===== src/rtl/rlbp_seq_ctrl.sv =====
// Frame sequencer for the 12-photodiode RLBP front end: pixel reset, integration,
// sample-hold, then a circular walk of comparator pairs assembled into a pattern word.
module rlbp_seq_ctrl #(
  parameter int N_PD       = 12,
  parameter int INT_W      = 16,
  parameter int RST_CYC    = 4,
  parameter int SETTLE_CYC = 2
) (
  input  logic             wb_clk_i,
  input  logic             wb_rst_i,
  input  logic             start_i,
  input  logic             abort_i,
  input  logic [INT_W-1:0] int_time_i,
  input  logic             cmp_out_i,
  output logic [N_PD-1:0]  pd_a_o,
  output logic [N_PD-1:0]  pd_b_o,
  output logic             sh_rst_o,
  output logic             sw1_o,
  output logic             sw2_o,
  output logic             sh_o,
  output logic             sh_cmp_o,
  output logic             busy_o,
  output logic             done_o,
  output logic [N_PD-1:0]  pattern_o,
  output logic [7:0]       frame_cnt_o
);

  localparam int SW = $clog2(N_PD);

  typedef enum logic [2:0] {
    S_IDLE  = 3'd0,
    S_RESET = 3'd1,
    S_INTEG = 3'd2,
    S_HOLD  = 3'd3,
    S_CMP   = 3'd4,
    S_DONE  = 3'd5
  } state_t;

  state_t            state_r, state_nxt;
  logic [INT_W-1:0]  cnt_r, cnt_nxt, t_r;
  logic [SW-1:0]     step_r, step_nxt;
  logic              sync1_r, sync2_r;
  logic [N_PD-1:0]   shadow_r, shadow_nxt;
  logic              start_ok, step_last;
  logic [N_PD-1:0]   pd_a_nxt, pd_b_nxt;
  logic              sh_rst_nxt, sw1_nxt, sw2_nxt, sh_nxt, sh_cmp_nxt, busy_nxt, done_nxt;

  function automatic logic [N_PD-1:0] onehot(input logic [SW-1:0] idx);
    logic [N_PD-1:0] r;
    for (int i = 0; i < N_PD; i++) r[i] = (idx == SW'(i));
    return r;
  endfunction

  function automatic logic [SW-1:0] next_idx(input logic [SW-1:0] idx);
    return (idx == SW'(N_PD - 1)) ? SW'(0) : idx + SW'(1);
  endfunction

  assign start_ok  = (state_r == S_IDLE) && start_i && !abort_i;
  assign step_last = (cnt_r == INT_W'(SETTLE_CYC + 1));

  // State register, phase counters, latched integration time and synchronizer
  always_ff @(posedge wb_clk_i or posedge wb_rst_i) begin
    if (wb_rst_i) begin
      state_r  <= S_IDLE;
      cnt_r    <= '0;
      step_r   <= '0;
      t_r      <= '0;
      sync1_r  <= 1'b0;
      sync2_r  <= 1'b0;
      shadow_r <= '0;
    end else begin
      state_r  <= state_nxt;
      cnt_r    <= cnt_nxt;
      step_r   <= step_nxt;
      sync1_r  <= cmp_out_i;
      sync2_r  <= sync1_r;
      shadow_r <= shadow_nxt;
      if (start_ok) t_r <= (int_time_i == '0) ? INT_W'(1) : int_time_i;
      else          t_r <= t_r;
    end
  end

  // Next-state and counter sequencing; abort forces IDLE from any busy state
  always_comb begin
    state_nxt  = state_r;
    cnt_nxt    = cnt_r;
    step_nxt   = step_r;
    shadow_nxt = shadow_r;
    case (state_r)
      S_IDLE: begin
        if (start_ok) begin
          state_nxt = S_RESET;
          cnt_nxt   = '0;
        end else begin
          state_nxt = S_IDLE;
        end
      end
      S_RESET: begin
        if (cnt_r == INT_W'(RST_CYC - 1)) begin
          state_nxt = S_INTEG;
          cnt_nxt   = '0;
        end else begin
          cnt_nxt = cnt_r + INT_W'(1);
        end
      end
      S_INTEG: begin
        if (cnt_r == t_r - INT_W'(1)) begin
          state_nxt = S_HOLD;
          cnt_nxt   = '0;
        end else begin
          cnt_nxt = cnt_r + INT_W'(1);
        end
      end
      S_HOLD: begin
        if (cnt_r == INT_W'(SETTLE_CYC - 1)) begin
          state_nxt = S_CMP;
          cnt_nxt   = '0;
          step_nxt  = '0;
        end else begin
          cnt_nxt = cnt_r + INT_W'(1);
        end
      end
      S_CMP: begin
        if (step_last) begin
          shadow_nxt[step_r] = sync2_r;
          cnt_nxt            = '0;
          if (step_r == SW'(N_PD - 1)) state_nxt = S_DONE;
          else                         step_nxt  = step_r + SW'(1);
        end else begin
          cnt_nxt = cnt_r + INT_W'(1);
        end
      end
      S_DONE: begin
        state_nxt = S_IDLE;
      end
      default: begin
        state_nxt = S_IDLE;
        cnt_nxt   = '0;
        step_nxt  = '0;
      end
    endcase
    if (abort_i && (state_r != S_IDLE)) begin
      state_nxt = S_IDLE;
      cnt_nxt   = '0;
      step_nxt  = '0;
    end else begin
      state_nxt = state_nxt;
    end
  end

  // Output decode from the next state so registered outputs track the state edge
  always_comb begin
    pd_a_nxt   = '0;
    pd_b_nxt   = '0;
    sh_rst_nxt = 1'b0;
    sw1_nxt    = 1'b0;
    sw2_nxt    = 1'b0;
    sh_nxt     = 1'b0;
    sh_cmp_nxt = 1'b0;
    done_nxt   = 1'b0;
    busy_nxt   = (state_nxt != S_IDLE);
    case (state_nxt)
      S_RESET: begin
        sh_rst_nxt = 1'b1;
        sw1_nxt    = 1'b1;
        pd_a_nxt   = '1;
        pd_b_nxt   = '1;
      end
      S_HOLD:  sh_nxt = 1'b1;
      S_CMP: begin
        sw2_nxt    = 1'b1;
        sh_cmp_nxt = 1'b1;
        pd_a_nxt   = onehot(step_nxt);
        pd_b_nxt   = onehot(next_idx(step_nxt));
      end
      S_DONE:  done_nxt = 1'b1;
      default: done_nxt = 1'b0;
    endcase
  end

  // Output registers; pattern and frame count only move on entry to DONE
  always_ff @(posedge wb_clk_i or posedge wb_rst_i) begin
    if (wb_rst_i) begin
      pd_a_o      <= '0;
      pd_b_o      <= '0;
      sh_rst_o    <= 1'b0;
      sw1_o       <= 1'b0;
      sw2_o       <= 1'b0;
      sh_o        <= 1'b0;
      sh_cmp_o    <= 1'b0;
      busy_o      <= 1'b0;
      done_o      <= 1'b0;
      pattern_o   <= '0;
      frame_cnt_o <= 8'd0;
    end else begin
      pd_a_o   <= pd_a_nxt;
      pd_b_o   <= pd_b_nxt;
      sh_rst_o <= sh_rst_nxt;
      sw1_o    <= sw1_nxt;
      sw2_o    <= sw2_nxt;
      sh_o     <= sh_nxt;
      sh_cmp_o <= sh_cmp_nxt;
      busy_o   <= busy_nxt;
      done_o   <= done_nxt;
      if (done_nxt) begin
        pattern_o   <= shadow_nxt;
        frame_cnt_o <= frame_cnt_o + 8'd1;
      end else begin
        pattern_o   <= pattern_o;
        frame_cnt_o <= frame_cnt_o;
      end
    end
  end

endmodule


===== config.mk =====
export PLATFORM = ihp-sg13g2
export DESIGN_NAME = rlbp_seq_ctrl
export DESIGN_NICKNAME = d
export VERILOG_FILES = /design/src/rtl/rlbp_seq_ctrl.sv
export SDC_FILE = /design/constraint.sdc
export NUM_CORES = 1
export LEC_CHECK = 0
export BUFFER_PORTS_ARGS = -buffer_cell sg13g2_buf_2
export CAP_MARGIN = 5
export CORE_UTILIZATION = 43
export DETAILED_ROUTE_END_ITERATION = 12
export PLACE_DENSITY_LB_ADDON = 0.15
export SLEW_MARGIN = 20
export SYNTH_ARGS = -nofsm -noshare
export SYNTH_HDL_FRONTEND = slang
export SYNTH_SLANG_ARGS = --single-unit
export TNS_END_PERCENT = 100

===== constraint.sdc =====
create_clock -name wb_clk_i -period 2.7 [get_ports wb_clk_i]
set_clock_uncertainty 0.2 [all_clocks]
set_input_delay 0.54 -clock wb_clk_i [delete_from_list [all_inputs] [get_ports wb_clk_i]]
set_output_delay 0.54 -clock wb_clk_i [all_outputs]
set_load 0.02 [all_outputs]

==> summary.md <==
| Metric | Value |
|---|---|
| Clock sinks | `91` |
| DRT Pass-1 Iters | `4` |
| Max-fanout violation count | `1` |
| Slew headroom | `around 85%` |
| FP Rows | `37` |
| Worst VDD drop | `about 0.0071 V` |
| Synth Register Bits | `91` |
| R2R depth | `9` |
| DP Wirelength | `around 12000 um` |
| Largest net degree at the start of global routing | `17` |
| RSZ-0062 raised after global routing | `false` |
| Multi-input gate area | `~3600 um2` |
| Syn Nets | `502` |
| CP Launch Type | `flop` |
| Hold path depth | `1` |
| Die Width | `roughly 180 um` |
| Ys Warns | `1` |
| Arrival @ worst endpoint | `~2.3 ns` |
| Register area share after synthesis | `51.1%` |
| Final setup vio count | `0` |
| Failing checks | `fanout limit` |
| Post-Syn Area per Cell | `18.1 um2` |
| FF+latch area | `4460 um2` |
| ANT cells | `0` |
| TAP cells | `0` |
| Clock slew at reported path FFs | `0.03 ns` |
| Clock latency on the worst-skew pair | `0.30 ns` |
| I/O Buffers | `71` |
| Die area | `31500 um2` |
| Biggest area consumer among synthesized cells | `dfrbpq_1` |
| Post-cts resize count | `0` |
| Critical path type | `reg2reg` |
| Placed Area | `roughly 9000 um2` |
| Post-synth top flop | `dfrbpq_1` |
| CTS Buffer Depth | `2` |
| Setup TNS | `0 ns` |
| Wire per inst | `27.1 um` |
| CP required | `roughly 2.7 ns` |
| Post-route minimum period | `2.27 ns` |
| Part of the cycle the worst path needs | `84.2%` |
| Max Cap Viol | `0` |
| DR vias/cell | `6.42` |
| Top post-synthesis cells by area | `dfrbpq_1 (51%), mux2_1 (8.9%), xnor2_1 (4.0%)` |
| Post-Route WL | `15100 um` |
| Clock buffer count from CTS | `17` |
| Share of the synthesized area in the top cell type | `51.1%` |
| Fraction of layout cells with a size suffix above 1 | `roughly 17%` |
| Hold WC Path Type | `reg2reg` |
| Slew Viols, Final | `0` |
| Pwr per Cell Area | `454 nW/um2` |
| Htree depth | `4` |
| CP Capture Type | `flop` |
| Total gr overflow | `0` |
| # IOs | `72` |
| Antenna Violating Nets Remaining | `0` |
| Starting DRT DRC Count | `between 100 and 150` |
| Fmax | `440 MHz` |
| Commonest cells post-synth | `dfrbpq_1 (91), mux2_1 (43), nor2_1 (33)` |
| Tot GR Track Use | `under 10%` |
| First-pass GRT wire length | `24200 um` |
| Worst-margin pin slew | `0.387 ns` |
| Crit path max fanout | `8` |
| Initial antenna violation count | `0` |
| Post-synthesis cell area | `8720 um2` |
| Synth cell types | `34` |
| Fin. Hold Viols | `0` |
| # fillers | `1132` |
| Die height | `177 um` |
| DRC viols | `0` |
| Nets | `576` |
| CTS tree | `done` |
| Status | `finished, violations left` |
| Post-Syn Instances | `481` |
| Synthesis-to-layout area growth | `12.8%` |
| Root Buffer Master | `buf_8` |
| Starting Density | `between 40% and 50%` |
| Placer Congestion | `between 0.4 and 0.5` |
| Leakage | `685 nW` |
| Most frequent cell after synthesis | `dfrbpq_1` |
| Tot Pwr | `around 4.5 mW` |
| Vias in the first global route | `3743` |
| Vias | `roughly 3600` |
| Cell area after layout | `about 9800 um2` |
| Core area | `19900 um2` |
-- through the flow --
stage	utilization, %	hold slack (ns)	std cells	setup slack [ns]
5_1_grt	49.5	0.103	558	0.213
6_report	49.5	0.0843	558	0.426
3_5_place_dp	45.5	-0.0120	535	0.392
4_1_cts	49.5	0.0853	558	0.429
2_1_floorplan	-	-0.0164	481	0.181
3_3_place_gp	45.5	-0.0127	535	0.410
-- flip-flops by register name, indices dropped and copies added (netlist names) --
signal,flops
pd_b_o,7
done_o,1
sh_o,1
busy_o,1
pd_a_o,6
shadow_r,12
state_r,3
cnt_r,16
t_r,16
sw1_o,1
frame_cnt_o,8
step_r,4
sync2_r,1
pattern_o,12
sh_cmp_o,1
sync1_r,1
-- final cells by class --
class / count / area share [%]
inverter: 21 / 1.18
clock buffer: 17 / 7.62
multi-input combinational: 319 / 36.4
timing repair buffer: 105 / 9.17
clock inverter: 5 / 0.277
sequential: 91 / 45.3
-- worst max-delay path: stages, from the launching register on --
cell      delay, ns
dfrbpq_1       0.22
nor4_1         0.18
and4_1         0.30
and2_1         0.20
and4_1         0.20
a221oi_1       0.11
nor2_2         0.26
buf_1          0.22
nand4_1        0.15
xnor2_1        0.12
-- layer usage --
metal | wire, um | GRT usage [%] | vias up
Metal1 | - | - | 1869
Metal2 | 8060 | 17.0 | 1630
Metal3 | 6490 | 10.3 | 85
Metal5 | 0 | 0 | -
Metal4 | 588 | 0.172 | 0
-- path summary, 6_finish.rpt --
check                                           startpoint                          to  slack, ns
worst max-delay path                  cnt_r[2]$_DFFE_PP0P_  frame_cnt_o[5]$_DFFE_PP0P_       0.43
worst min-delay path            frame_cnt_o[7]$_DFFE_PP0P_  frame_cnt_o[7]$_DFFE_PP0P_       0.08
worst max register to register        cnt_r[2]$_DFFE_PP0P_  frame_cnt_o[5]$_DFFE_PP0P_       0.43
worst min register to register  frame_cnt_o[7]$_DFFE_PP0P_  frame_cnt_o[7]$_DFFE_PP0P_       0.08
max in group asynchronous                         wb_rst_i       shadow_r[3]$_DFF_PP0_       1.36
min in group asynchronous                         wb_rst_i  frame_cnt_o[1]$_DFFE_PP0P_       0.42
-- layout by cell type (no fill, tap or decap), drive strengths merged --
cell type and count:
buf 121, or3 2, o21ai 31, nand2 27, or4 2, nor4 15, dfrbpq 91, dlygate4sd3 1
nand4 10, a21o 5, or2 10, nor2b 7, nor3 16, mux2 43, a22oi 3, and4 4
a221oi 9, a21oi 12, xnor2 24, xor2 10, nand2b 11, inv 26, and3 5, nand3b 9
nor2 34, and2 9, nand3 21
-- cell families (layout without fill, tap and decap cells) --
logic type | count (synthesis) | count (layout) | synth area share [%]
xor+xnor | 34 | 34 | 5.66
mux | 43 | 43 | 8.95
compound gates | 60 | 60 | 7.07
flops | 91 | 91 | 51.1
simple gates | 182 | 182 | 19.4
buf+inv | 71 | 148 | 7.78
-- power breakdown --
part	internal [mW]	switching, mW
combinational	0.371	0.469
sequential	2.17	0.152
clock	0.891	0.405
total	3.43	1.03
-- timing repair --
item | CTS | global route
setup endpoints to repair | 0 | 0
hold buffers | 1 | 0
hold endpoints to repair | 1 | 0
setup buffers | 0 | 0
No activity file was read; power rests on OpenSTA's default activity.
